===== config.mk =====
export PLATFORM = ihp-sg13g2
export DESIGN_NAME = seq_restoring_divider
export DESIGN_NICKNAME = d
export VERILOG_FILES = /design/src/rtl/seq_restoring_divider.sv
export SDC_FILE = /design/constraint.sdc
export NUM_CORES = 1
export LEC_CHECK = 0
export ABC_AREA = 1
export BUFFER_PORTS_ARGS = -buffer_cell sg13g2_buf_2
export CAP_MARGIN = 10
export CORE_MARGIN = 20
export CORE_UTILIZATION = 47
export DETAILED_ROUTE_END_ITERATION = 8
export PLACE_DENSITY = 0.69
export SLEW_MARGIN = 5
export SYNTH_ARGS = -nofsm -noshare
export SYNTH_HDL_FRONTEND = slang
export SYNTH_SLANG_ARGS = --single-unit

===== constraint.sdc =====
create_clock -name clk -period 2.3 [get_ports clk]
set_clock_uncertainty 0.15 [all_clocks]
set_input_delay 0.23 -clock clk [delete_from_list [all_inputs] [get_ports clk]]
set_output_delay 0.23 -clock clk [all_outputs]
set_load 0.1 [all_outputs]

===== src/rtl/seq_restoring_divider.sv =====
// seq_restoring_divider: iterative restoring divider, one trial subtract per clock, start/done handshake.
// Define DIVIDER_SIGNED_EN for two's-complement operands (magnitude divide plus sign fix-up).
module seq_restoring_divider #(
  parameter int WIDTH = 4
) (
  input  logic             clk,
  input  logic             rst,
  input  logic             start,
  input  logic [WIDTH-1:0] dividend,
  input  logic [WIDTH-1:0] divisor,
  output logic             busy,
  output logic             done,
  output logic [WIDTH-1:0] quotient,
  output logic [WIDTH-1:0] remainder,
  output logic             div_by_zero
);
  localparam int CW = $clog2(WIDTH) + 1;
  typedef enum logic [1:0] {IDLE, RUN, DONE} state_t;
  state_t           state_q;
  logic [WIDTH-1:0] quo_q, rem_q, dsr_q, dvd_q;
  logic [CW-1:0]    cnt_q;
  logic             zero_q;
  logic [WIDTH:0]   shift_d, trial_d;
  logic [WIDTH-1:0] rem_d, quo_d, mag_dvd_d, mag_dsr_d, q_fix_d, r_fix_d;
`ifdef DIVIDER_SIGNED_EN
  logic             neg_q_q, neg_r_q;
`endif
  always_comb begin
    shift_d = {rem_q, quo_q[WIDTH-1]};
    trial_d = shift_d - {1'b0, dsr_q};
    rem_d   = trial_d[WIDTH] ? shift_d[WIDTH-1:0] : trial_d[WIDTH-1:0];
    quo_d   = {quo_q[WIDTH-2:0], ~trial_d[WIDTH]};
`ifdef DIVIDER_SIGNED_EN
    mag_dvd_d = dividend[WIDTH-1] ? -dividend : dividend;
    mag_dsr_d = divisor[WIDTH-1] ? -divisor : divisor;
    q_fix_d   = neg_q_q ? -quo_q : quo_q;
    r_fix_d   = neg_r_q ? -rem_q : rem_q;
`else
    mag_dvd_d = dividend;
    mag_dsr_d = divisor;
    q_fix_d   = quo_q;
    r_fix_d   = rem_q;
`endif
  end
  always_ff @(posedge clk or posedge rst) begin
    if (rst) begin
      state_q     <= IDLE;
      quo_q       <= '0;
      rem_q       <= '0;
      dsr_q       <= '0;
      dvd_q       <= '0;
      cnt_q       <= '0;
      zero_q      <= 1'b0;
      busy        <= 1'b0;
      done        <= 1'b0;
      quotient    <= '0;
      remainder   <= '0;
      div_by_zero <= 1'b0;
`ifdef DIVIDER_SIGNED_EN
      neg_q_q     <= 1'b0;
      neg_r_q     <= 1'b0;
`endif
    end else begin
      done <= 1'b0;
      case (state_q)
        IDLE: if (start) begin
          quo_q       <= mag_dvd_d;
          dsr_q       <= mag_dsr_d;
          dvd_q       <= dividend;
          rem_q       <= '0;
          cnt_q       <= '0;
          zero_q      <= divisor == '0;
          div_by_zero <= 1'b0;
          busy        <= divisor != '0;
          state_q     <= divisor == '0 ? DONE : RUN;
`ifdef DIVIDER_SIGNED_EN
          neg_q_q     <= dividend[WIDTH-1] ^ divisor[WIDTH-1];
          neg_r_q     <= dividend[WIDTH-1];
`endif
        end
        RUN: begin
          quo_q <= quo_d;
          rem_q <= rem_d;
          cnt_q <= cnt_q + 1'b1;
          if (cnt_q == CW'(WIDTH - 1)) begin
            busy    <= 1'b0;
            state_q <= DONE;
          end
        end
        DONE: begin
          // The pulse and results appear together, one cycle after the last iteration
          quotient    <= zero_q ? '1 : q_fix_d;
          remainder   <= zero_q ? dvd_q : r_fix_d;
          div_by_zero <= zero_q;
          done        <= 1'b1;
          state_q     <= IDLE;
        end
        default: state_q <= IDLE;
      endcase
    end
  end
endmodule

==> results.tsv, run 1 <==
stage	metric	value	unit
power_and_ir_drop	powerDensity	792.5	mW/mm^2
setup_path	crit_fanout	7	
clock_network	cts-hold-fix-buffers	0	
sta	tns	0	ns
clock_network	clock_sinks	33	
floorplan	fp.dieH	117.4	um
routing	routed_via_density	5.749	
routing	num_vias	1236	
final_layout	finalInstanceArea	0.003211	mm^2
sta	period_minus_slack	1.358	ns
logic_synthesis	yosys_warnings	1	
sta	rsz0062_at_grt	false	
floorplan	io_pins	22	
global_route	antenna_found_initial	0	
setup_path	cp_common_cell	inv_1	
final_layout	n_antenna_cell	0	
power_and_ir_drop	clockPowerShare	0.116	
clock_network	cts_max_path_buffers	2	
setup_path	critPathKind	reg2reg	
routing	wl	4862	um
setup_path	worstSetupStartpointType	register	
logic_synthesis	avgSynthCellArea	16.37	um^2
global_route	top_usage_layer	Metal2	
sta	drv_fanout	0	
clock_network	clk_pin_slew	0.04	ns
power_and_ir_drop	p_switching	0.0009536	W
logic_synthesis	synth_seq_cells	33	
setup_path	cp_cell_sequence	inv_1 -> nor2_1 -> buf_1 -> inv_1 -> a21oi_1 -> nand2_1 -> o21ai_1	
clock_network	cts_root_buf	buf_4	
setup_path	crit_path_top_delay_cell	dfrbpq_1	
floorplan	dieWidth	117.4	um
global_route	metal3_usage	0.08041	
routing	wire_per_inst	22.61	um
setup_path	crit_arrival	1.29	ns
routing	drtIter0Drc	81	
logic_synthesis	yosys.area.top_type_share	0.5741	
sta	hold_viol	0	
floorplan	start_util	0.5105	
logic_synthesis	synth_nets	183	
global_route	metal4_usage	0	
logic_synthesis	synth_largest_area_cell	dfrbpq_1	
placed_design	gp_routability_congestion	0.4870	
logic_synthesis	synth_cell_types	21	
sta	maxSlewViolCount	0	
clock_network	cts_setup_buffers	0	
power_and_ir_drop	p_sw_frac	0.3747	
sta	setup_viol	0	
routing	ant_nets	0	
logic_synthesis	ys_seq_area_frac	0.5741	
sta	timing.slew.headroom	0.8075	
placed_design	detailed_place.area	0.003043	mm^2
logic_synthesis	netlist_area	0.002816	mm^2
final_layout	area_delta_synth_final	14.05	%
clock_network	cts_inserted_buffers	9	
sta	max_freq	736.6	MHz
clock_network	cts.repair.resized	0	
routing	drcViolationCount	0	
clock_network	htree_levels	3	
global_route	grt_max_degree	9	
setup_path	end_kind	register	
power_and_ir_drop	ir_drop	0.005775	V
placed_design	hpwl	3787	um
global_route	grt_pass1_wl	8179	um
floorplan	coreArea	0.005516	mm^2
logic_synthesis	netlist_instances	172	
floorplan	dieArea	0.01378	mm^2
logic_synthesis	synth_area_leaders	dfrbpq_1 (57%), o21ai_1 (6.4%), nand2_1 (6.2%), a21oi_1 (5.8%), inv_1 (4.8%)	
routing	drtPass1Iterations	4	
clock_network	tritoncts	built	
floorplan	taps	0	
power_and_ir_drop	seqPwrFrac	0.498	
setup_path	slowest_delay	0.22	ns
run_status	status	complete, no violations	
hold_path	hold_class	in2reg	
global_route	track_usage	0.05418	
power_and_ir_drop	p_int	0.001591	W
sta	post-route-period-util	0.5903	
global_route	grt_pass1_vias	1288	
clock_network	clkLatencyLatePin	0.22	ns
routing	wl_metal2	2754	um
flow_run	max-cap-violations	0	
power_and_ir_drop	power_frac_comb	0.386	
routing	wl_metal4	79	um
power_and_ir_drop	p_leak	158.3	nW
floorplan	rows	19	
placed_design	io_buffers	21	
final_layout	drive_gt1_frac	0.1814	
sta	worst_slew_pin_slew	0.4828	ns
setup_path	crit_required	2.23	ns
routing	wl_metal3	2028	um
global_route	grtUsagemetal2	0.1445	
final_layout	fin_nets	221	
global_route	grt_overflow	0	
layout by cell type (no fill, tap or decap), drive strengths merged:
master  instances
xnor2           4
nor3            2
nand4           1
a22oi           5
nand2          29
mux2            4
nand2b          2
nor4            1
a21o            4
inv            35
nor2           13
buf            40
o21ai          20
nand3           4
a21oi          18
dfrbpq         33
registers in the layout, summed over array words and instances, names as in the netlist:
register     flops
done             1
zero_q           1
state_q          2
dsr_q            4
cnt_q            3
div_by_zero      1
r_fix_d          4
quotient         4
dvd_q            4
remainder        4
busy             1
q_fix_d          4
stage by stage:
stage	total power [W]	std cells	worst slack [ns]	utilization	hold WS (ns)
final	0.002545	215	0.9424	0.5822	0.03484
after global routing	0.002698	215	0.7980	0.5822	0.02124
after CTS	0.002558	215	0.9590	0.5822	0.03094
after detailed placement	0.002261	199	0.8949	0.5516	0.1388
after global placement	0.002237	199	0.9399	0.5516	0.1335
after floorplan	0.002035	172	1.140	-	0.1210
layout make-up:
cell class              count  area, um^2
repair buffers             31       263.1
flip-flops and latches     33        1617
fillers                   307        2304
clock inverters             7       38.10
multi-input cells         107        1002
clock buffers               9       130.6
inverters                  28       161.5
path summary, 6_finish.rpt:
kind / end / slack [ns] / from / cells past startpoint
max in group asynchronous: remainder[3] / 1.31 / rst / 4
worst min register to register: remainder[2] / 0.15 / remainder[2] / 2
worst max-delay path: r_fix_d[3] / 0.94 / state_q[0] / 7
worst max register to register: r_fix_d[3] / 0.94 / state_q[0] / 7
min in group asynchronous: q_fix_d[2] / 0.23 / rst / 2
worst min-delay path: dsr_q[1] / 0.03 / divisor[1] / 3
synthesized netlist by cell type (all sizes together):
master / count
nor4: 1
buf: 4
nand4: 1
nor2: 13
a21o: 4
inv: 28
nand3: 4
nand2: 29
mux2: 4
a22oi: 5
dfrbpq: 33
nand2b: 2
a21oi: 18
o21ai: 20
nor3: 2
xnor2: 4
power groups by stage:
stage	sequential (W)	combinational, W	clock, W
finish	0.00127	0.000982	0.000294
global route	0.00129	0.00108	0.000326
CTS	0.00127	0.000987	0.000301
detailed placement	0.00128	0.000982	0
global placement	0.00127	0.000966	0
floorplan	0.00154	0.000494	0
metal layers:
metal | share of wire | up-vias
Metal1 | - | 669
Metal2 | 0.57 | 548
Metal5 | 0 | -
Metal4 | 0.016 | 0
Metal3 | 0.42 | 19
cells by family (layout without fill, tap and decap cells):
family / Yosys count / after routing / share of synthesized area
AOI/OAI and AO/OA: 47 / 47 / 0.1597
xor gates and xnor gates: 4 / 4 / 0.02062
buffers and inverters: 32 / 75 / 0.07024
DFF: 33 / 33 / 0.5741
muxes: 4 / 4 / 0.02577
and+or+nand+nor: 52 / 52 / 0.1495
worst max-delay path: cells and delay by family (launching register included):
kind / cells / cell delay (ns)
DFF: 1 / 0.22
and+or+nand+nor: 2 / 0.29
AOI/OAI and AO/OA: 2 / 0.16
buffers and inverters: 3 / 0.41
Power figures use the tool's default switching activity.
==> run 2: changes to the inputs <==
==> constraint.sdc (replaced) <==
create_clock -name clk -period 1.4 [get_ports clk]
set_clock_uncertainty 0.15 [all_clocks]
set_input_delay 0.14 -clock clk [delete_from_list [all_inputs] [get_ports clk]]
set_output_delay 0.14 -clock clk [all_outputs]
set_load 0.1 [all_outputs]
==> results.tsv, run 2 (synthesis gave the netlist of run 1 again) <==
stage	metric	value	unit	change
sta	final.setup.worst_slack	0.06843	ns	-0.8740 ns
routing	wl_metal3	2192	um	+8.1%
routing	ant_nets	0		unchanged
final_layout	area_delta_synth_final	21.13	%	
final_layout	fillers	303		-1.3%
final_layout	final_cell_mix	inv_1 (32), dfrbpq_1 (29), nand2_1 (23)		
flow_run	max-cap-violations	0		unchanged
global_route	grt_max_degree	9		unchanged
floorplan	dieArea	0.01378	mm^2	unchanged
global_route	antenna_found_initial	0		unchanged
final_layout	n_antenna_cell	0		unchanged
clock_network	clk_pin_slew	0.04	ns	about the same
global_route	grt_overflow	0		unchanged
setup_path	cp_common_cell	nand2_2		
placed_design	gp_routability_congestion	0.4950		+1.6%
clock_network	htree_levels	3		unchanged
power_and_ir_drop	powerDensity	1255	mW/mm^2	+58%
floorplan	rows	19		unchanged
setup_path	cp_cell_sequence	inv_2 -> nor2_2 -> o21ai_1 -> nand2_1 -> nand2_2 -> nand2_2 -> nand3_1 -> nand2_2 -> a21oi_1 -> nand2_1 -> o21ai_1		
global_route	grt_pass1_vias	1366		+6.1%
final_layout	finalInstanceArea	0.003411	mm^2	+6.2%
routing	drcViolationCount	0		unchanged
sta	setup_viol	0		unchanged
final_layout	drive_gt1_frac	0.1905		+0.009081
setup_path	critPathKind	reg2reg		
sta	timing.slew.headroom	0.8733		+0.06582
clock_network	cts_inserted_buffers	9		unchanged
routing	wl_metal2	2856	um	+3.7%
sta	worst_slew_pin_slew	0.3177	ns	-0.1650 ns
global_route	grt_pass1_wl	8431	um	+3.1%
clock_network	cts_root_buf	buf_4		
final_layout	layout_commonest_cell	inv_1		
floorplan	start_util	0.5105		unchanged
hold_path	hold_class	in2reg		
routing	drtPass1Iterations	4		unchanged
setup_path	slowest_delay	0.20	ns	-0.02 ns
placed_design	detailed_place.area	0.003079	mm^2	+1.2%
final_layout	fin_nets	237		+7.2%
placed_design	io_buffers	21		unchanged
placed_design	hpwl	3981	um	+5.1%
sta	maxSlewViolCount	0		unchanged
floorplan	fp.dieH	117.4	um	unchanged
floorplan	taps	0		unchanged
setup_path	end_kind	register		
power_and_ir_drop	p_leak	147.7	nW	-6.7%
placed_design	place_ws	0.1301	ns	-0.7647 ns
sta	tns	0	ns	unchanged
run_status	status	complete, no violations		
sta	period_minus_slack	1.332	ns	-0.02603 ns
routing	wl	5329	um	+9.6%
setup_path	cp_top_family	simple AND/OR/NAND/NOR gates		
global_route	track_usage	0.05632		+0.002141
setup_path	critical_path_buf_inv_count	1		-2
sta	drv_fanout	0		unchanged
setup_path	worstSetupStartpointType	register		
routing	num_vias	1337		+8.2%
clock_network	clock_sinks	33		unchanged
routing	routed_via_density	5.788		+0.68%
routing	wl_metal4	280	um	+250%
floorplan	io_pins	22		unchanged
power_and_ir_drop	ir_drop	0.005332	V	-7.7%
setup_path	crit_required	1.34	ns	-0.89 ns
setup_path	crit_path_top_delay_cell	dfrbpq_2		
routing	wire_per_inst	23.07	um	+2.0%
clock_network	cts_max_path_buffers	2		unchanged
routing	drtIter0Drc	88		+8.6%
setup_path	crit_arrival	1.27	ns	-0.02 ns
floorplan	dieWidth	117.4	um	unchanged
setup_path	crit_fanout	7		unchanged
sta	post-route-period-util	0.9511		+0.3609
floorplan	coreArea	0.005516	mm^2	unchanged
sta	max_freq	751.0	MHz	+2.0%
clock_network	tritoncts	built		
clock_network	clkLatencyLatePin	0.22	ns	about the same
sta	hold_viol	0		unchanged
run 2: changes by cell type in the layout (fill, tap and decap cells not counted), sizes merged:
cell         before  now
buf              40   48
dlygate4sd3       0    8
run 2: final cells by class:
class / instances / area, um^2 / share of cell area
flip-flops and latches: 33 / 1624 / 0.4761
clock inverters: 7 / 38.10 / 0.01117
inverters: 28 / 161.5 / 0.04734
clock buffers: 9 / 130.6 / 0.03830
repair buffers: 47 / 451.8 / 0.1324
multi-input cells: 107 / 1005 / 0.2947
run 2: worst paths after layout:
path | cells after the start | slack (ns) | endpoint | start
max | 11 | 0.07 | r_fix_d[2] | dsr_q[0]
min | 4 | 0.05 | div_by_zero | start
max reg2reg | 11 | 0.07 | r_fix_d[2] | dsr_q[0]
min reg2reg | 2 | 0.15 | remainder[2] | remainder[2]
max in group asynchronous | 3 | 0.71 | quotient[1] | rst
min in group asynchronous | 2 | 0.08 | dvd_q[3] | rst
run 2: metrics by stage:
step | power, W | std cells | util | hold WS, ns
3_3_place_gp | 0.003674 | 204 | 0.5582 | 0.1354
6_report | 0.004281 | 231 | 0.6184 | 0.04910
2_1_floorplan | 0.003342 | 172 | - | 0.08939
5_1_grt | 0.004517 | 231 | 0.6184 | 0.04388
4_1_cts | 0.004251 | 228 | 0.6125 | 0.03763
3_5_place_dp | 0.003744 | 204 | 0.5582 | 0.1406
run 2: power by group:
part | switching [W] | internal (W) | total (W)
Sequential | 0.000182 | 0.00190 | 0.00209
Clock | 0.000236 | 0.000250 | 0.000486
Combinational | 0.00119 | 0.000517 | 0.00171
run 2: what timing repair did:
| action | in CTS | in global routing |
|---|---|---|
| hold buffers | 8 | 0 |
| gates resized for setup | 0 | 5 |
| setup buffers | 0 | 3 |
| setup endpoints to repair | 0 | 5 |
| endpoints found under the hold margin | 8 | 0 |
run 2: routing by layer:
metal | up-vias | share of wire | global-route usage
Metal5 | - | 0 | 0
Metal2 | 595 | 0.54 | 0.1462
Metal4 | 0 | 0.053 | 0
Metal3 | 39 | 0.41 | 0.08660
Metal1 | 703 | - | -
run 2: worst reg2reg max path: cells and delay by family, from the launching register on:
| family | cells | stage delay, ns |
|---|---|---|
| AOI/OAI and AO/OA | 3 | 0.30 |
| buffers and inverters | 1 | 0.04 |
| DFF | 1 | 0.20 |
| and+or+nand+nor | 7 | 0.51 |
==> run 3: changes to the inputs <==
--- a/config.mk
+++ b/config.mk
@@ -9,9 +9,9 @@
 export BUFFER_PORTS_ARGS = -buffer_cell sg13g2_buf_2
 export CAP_MARGIN = 10
 export CORE_MARGIN = 20
-export CORE_UTILIZATION = 47
+export CORE_UTILIZATION = 45
 export DETAILED_ROUTE_END_ITERATION = 8
-export PLACE_DENSITY = 0.69
+export PLACE_DENSITY = 0.66
 export SLEW_MARGIN = 5
 export SYNTH_ARGS = -nofsm -noshare
 export SYNTH_HDL_FRONTEND = slang
==> results.tsv, run 3 (synthesis gave the netlist of run 1 again) <==
stage	metric	value	unit	change
clock_network	cts_inserted_buffers	9		unchanged
power_and_ir_drop	powerDensity	1243	mW/mm^2	-0.92%
routing	drcViolationCount	0		unchanged
floorplan	dieWidth	119.1	um	+1.4%
final_layout	finalInstanceArea	0.003364	mm^2	-1.4%
clock_network	clk_pin_slew	0.04	ns	about the same
clock_network	cts_root_buf	buf_4		
sta	rsz0062_at_grt	false		
sta	worst_slew_pin_slew	0.3391	ns	+0.02137 ns
placed_design	detailed_place.area	0.003065	mm^2	-0.47%
setup_path	critical_path_buf_inv_count	0		-1
setup_path	slowest_delay	0.23	ns	+0.03 ns
global_route	grt_pass1_wl	7768	um	-7.9%
sta	hold_viol	0		unchanged
routing	drtPass1Iterations	4		unchanged
setup_path	crit_path_top_delay_cell	dfrbpq_1		
setup_path	reg2reg_slack	0.12	ns	+0.05 ns
placed_design	hpwl	3726	um	-6.4%
power_and_ir_drop	p_leak	180.8	nW	+22%
sta	timing.slew.headroom	0.8648		-0.008522
routing	wl	4767	um	-11%
final_layout	n_antenna_cell	0		unchanged
final_layout	layout_commonest_cell	dfrbpq_1		
clock_network	clkLatencyLatePin	0.22	ns	about the same
sta	maxSlewViolCount	0		unchanged
hold_path	hold_class	in2reg		
placed_design	dp.cells	202		-0.98%
floorplan	dieArea	0.01419	mm^2	+2.9%
setup_path	crit_required	1.34	ns	about the same
global_route	grt_overflow	0		unchanged
final_layout	drive_gt1_frac	0.1726		-0.01791
global_route	grt_pass1_vias	1355		-0.81%
sta	setup_viol	0		unchanged
global_route	antenna_found_initial	0		unchanged
sta	period_minus_slack	1.279	ns	-0.05221 ns
final_layout	instances_no_fill	226		-2.2%
clock_network	tritoncts	built		
setup_path	worst-r2r-cell-count	10		-1
floorplan	taps	0		unchanged
setup_path	cp_top_family	simple AND/OR/NAND/NOR gates		
floorplan	rows	20		+1
run_status	status	complete, no violations		
sta	tns	0	ns	unchanged
clock_network	htree_levels	3		unchanged
hold_path	holdPathStages	4		unchanged
clock_network	cts_max_path_buffers	2		unchanged
setup_path	reg2reg_from	r_fix_d[0]		
setup_path	crit_arrival	1.22	ns	-0.05 ns
floorplan	io_pins	22		unchanged
sta	drv_fanout	0		unchanged
routing	wire_per_inst	21.09	um	-8.6%
setup_path	r2r-end	r_fix_d[2]		
placed_design	gp_routability_congestion	0.4922		-0.57%
clock_network	clock_sinks	33		unchanged
setup_path	crit_fanout	7		unchanged
global_route	track_usage	0.05078		-0.005539
routing	wl_metal3	2084	um	-4.9%
flow_run	max-cap-violations	0		unchanged
final_layout	fillers	326		+7.6%
routing	drtIter0Drc	95		+8.0%
final_layout	final_cell_mix	dfrbpq_1 (33), inv_1 (32), nand2_1 (24)		
power_and_ir_drop	ir_drop	0.01280	V	+140%
setup_path	cp_common_cell	nand2_2		
setup_path	critPathKind	reg2reg		
sta	post-route-period-util	0.9138		-0.03729
routing	routed_via_density	5.597		-3.3%
floorplan	coreArea	0.005951	mm^2	+7.9%
setup_path	cp_cell_sequence	nor2_1 -> o21ai_1 -> nand2_1 -> nand2_2 -> nand2_2 -> nand3_1 -> nand2_2 -> a21oi_1 -> nand2_1 -> o21ai_1		
sta	max_freq	781.6	MHz	+4.1%
floorplan	start_util	0.4732		-0.03736
routing	wl_metal4	137	um	-51%
final_layout	fin_nets	232		-2.1%
final_layout	area_delta_synth_final	19.46	%	
routing	num_vias	1265		-5.4%
hold_path	holdPathEnd	div_by_zero		
placed_design	io_buffers	21		unchanged
hold_path	hold_start	start		
global_route	grt_max_degree	9		unchanged
routing	wl_metal2	2544	um	-11%
routing	ant_nets	0		unchanged
setup_path	worstSetupStartpointType	register		
final_layout	fin_util	0.5652		-0.05318
setup_path	end_kind	register		
floorplan	fp.dieH	119.1	um	+1.4%
-- run 3: cell types whose count changed in the layout (fill, tap and decap cells not counted) --
cell      delta
buf_1        -5
dfrbpq_1     +4
dfrbpq_2     -4
nand2_1      +1
nand2_2      -1
-- run 3: worst max-delay path by stage --
| stage | start | end | cells after the start |
|---|---|---|---|
| 2_1_floorplan | q_fix_d[3] | r_fix_d[2] | 10 |
| 3_3_place_gp | q_fix_d[3] | q_fix_d[0] | 9 |
| 3_5_place_dp | q_fix_d[3] | r_fix_d[0] | 11 |
| 4_1_cts | q_fix_d[3] | r_fix_d[0] | 11 |
| 5_1_grt | q_fix_d[3] | r_fix_d[0] | 12 |
| 6_report | r_fix_d[0] | r_fix_d[2] | 10 |
-- run 3: worst min-delay path, stage by stage --
cell     delay [ns]
buf_2          0.06
nor3_1         0.05
o21ai_1        0.09
o21ai_1        0.04
-- run 3: final cells by class --
type	instances	area, um^2	area share
clock buffers	9	130.6	0.03883
flip-flops and latches	33	1617	0.4806
clock inverters	7	38.10	0.01133
multi-input cells	107	1002	0.2977
repair buffers	42	415.5	0.1235
inverters	28	161.5	0.04800
-- run 3: what timing repair did --
action,CTS,global route
setup endpoints to repair,0,0
hold buffers,8,0
setup buffers,0,0
gates resized for setup,0,0
endpoints found under the hold margin,8,0
-- run 3: power by group --
group	internal [W]	switching, W
Sequential	0.00189	0.000180
Combinational	0.000492	0.00113
Clock	0.000250	0.000231
Total	0.00264	0.00155
-- run 3: metrics by stage --
step	hold WS [ns]	power, W	worst slack [ns]
floorplan	0.08939	0.003342	0.2665
global placement	0.1379	0.003666	0.1804
detailed placement	0.1385	0.003715	0.1531
CTS	0.03679	0.004217	0.1386
global route	0.04338	0.004442	0.0004022
finish	0.05179	0.004183	0.1206
-- run 3: routing by layer --
layer / global-route usage / share of wire / vias to the layer above
Metal5: 0 / 0 / -
Metal4: 0 / 0.029 / 0
Metal3: 0.07925 / 0.44 / 21
Metal2: 0.1306 / 0.53 / 551
Metal1: - / - / 693
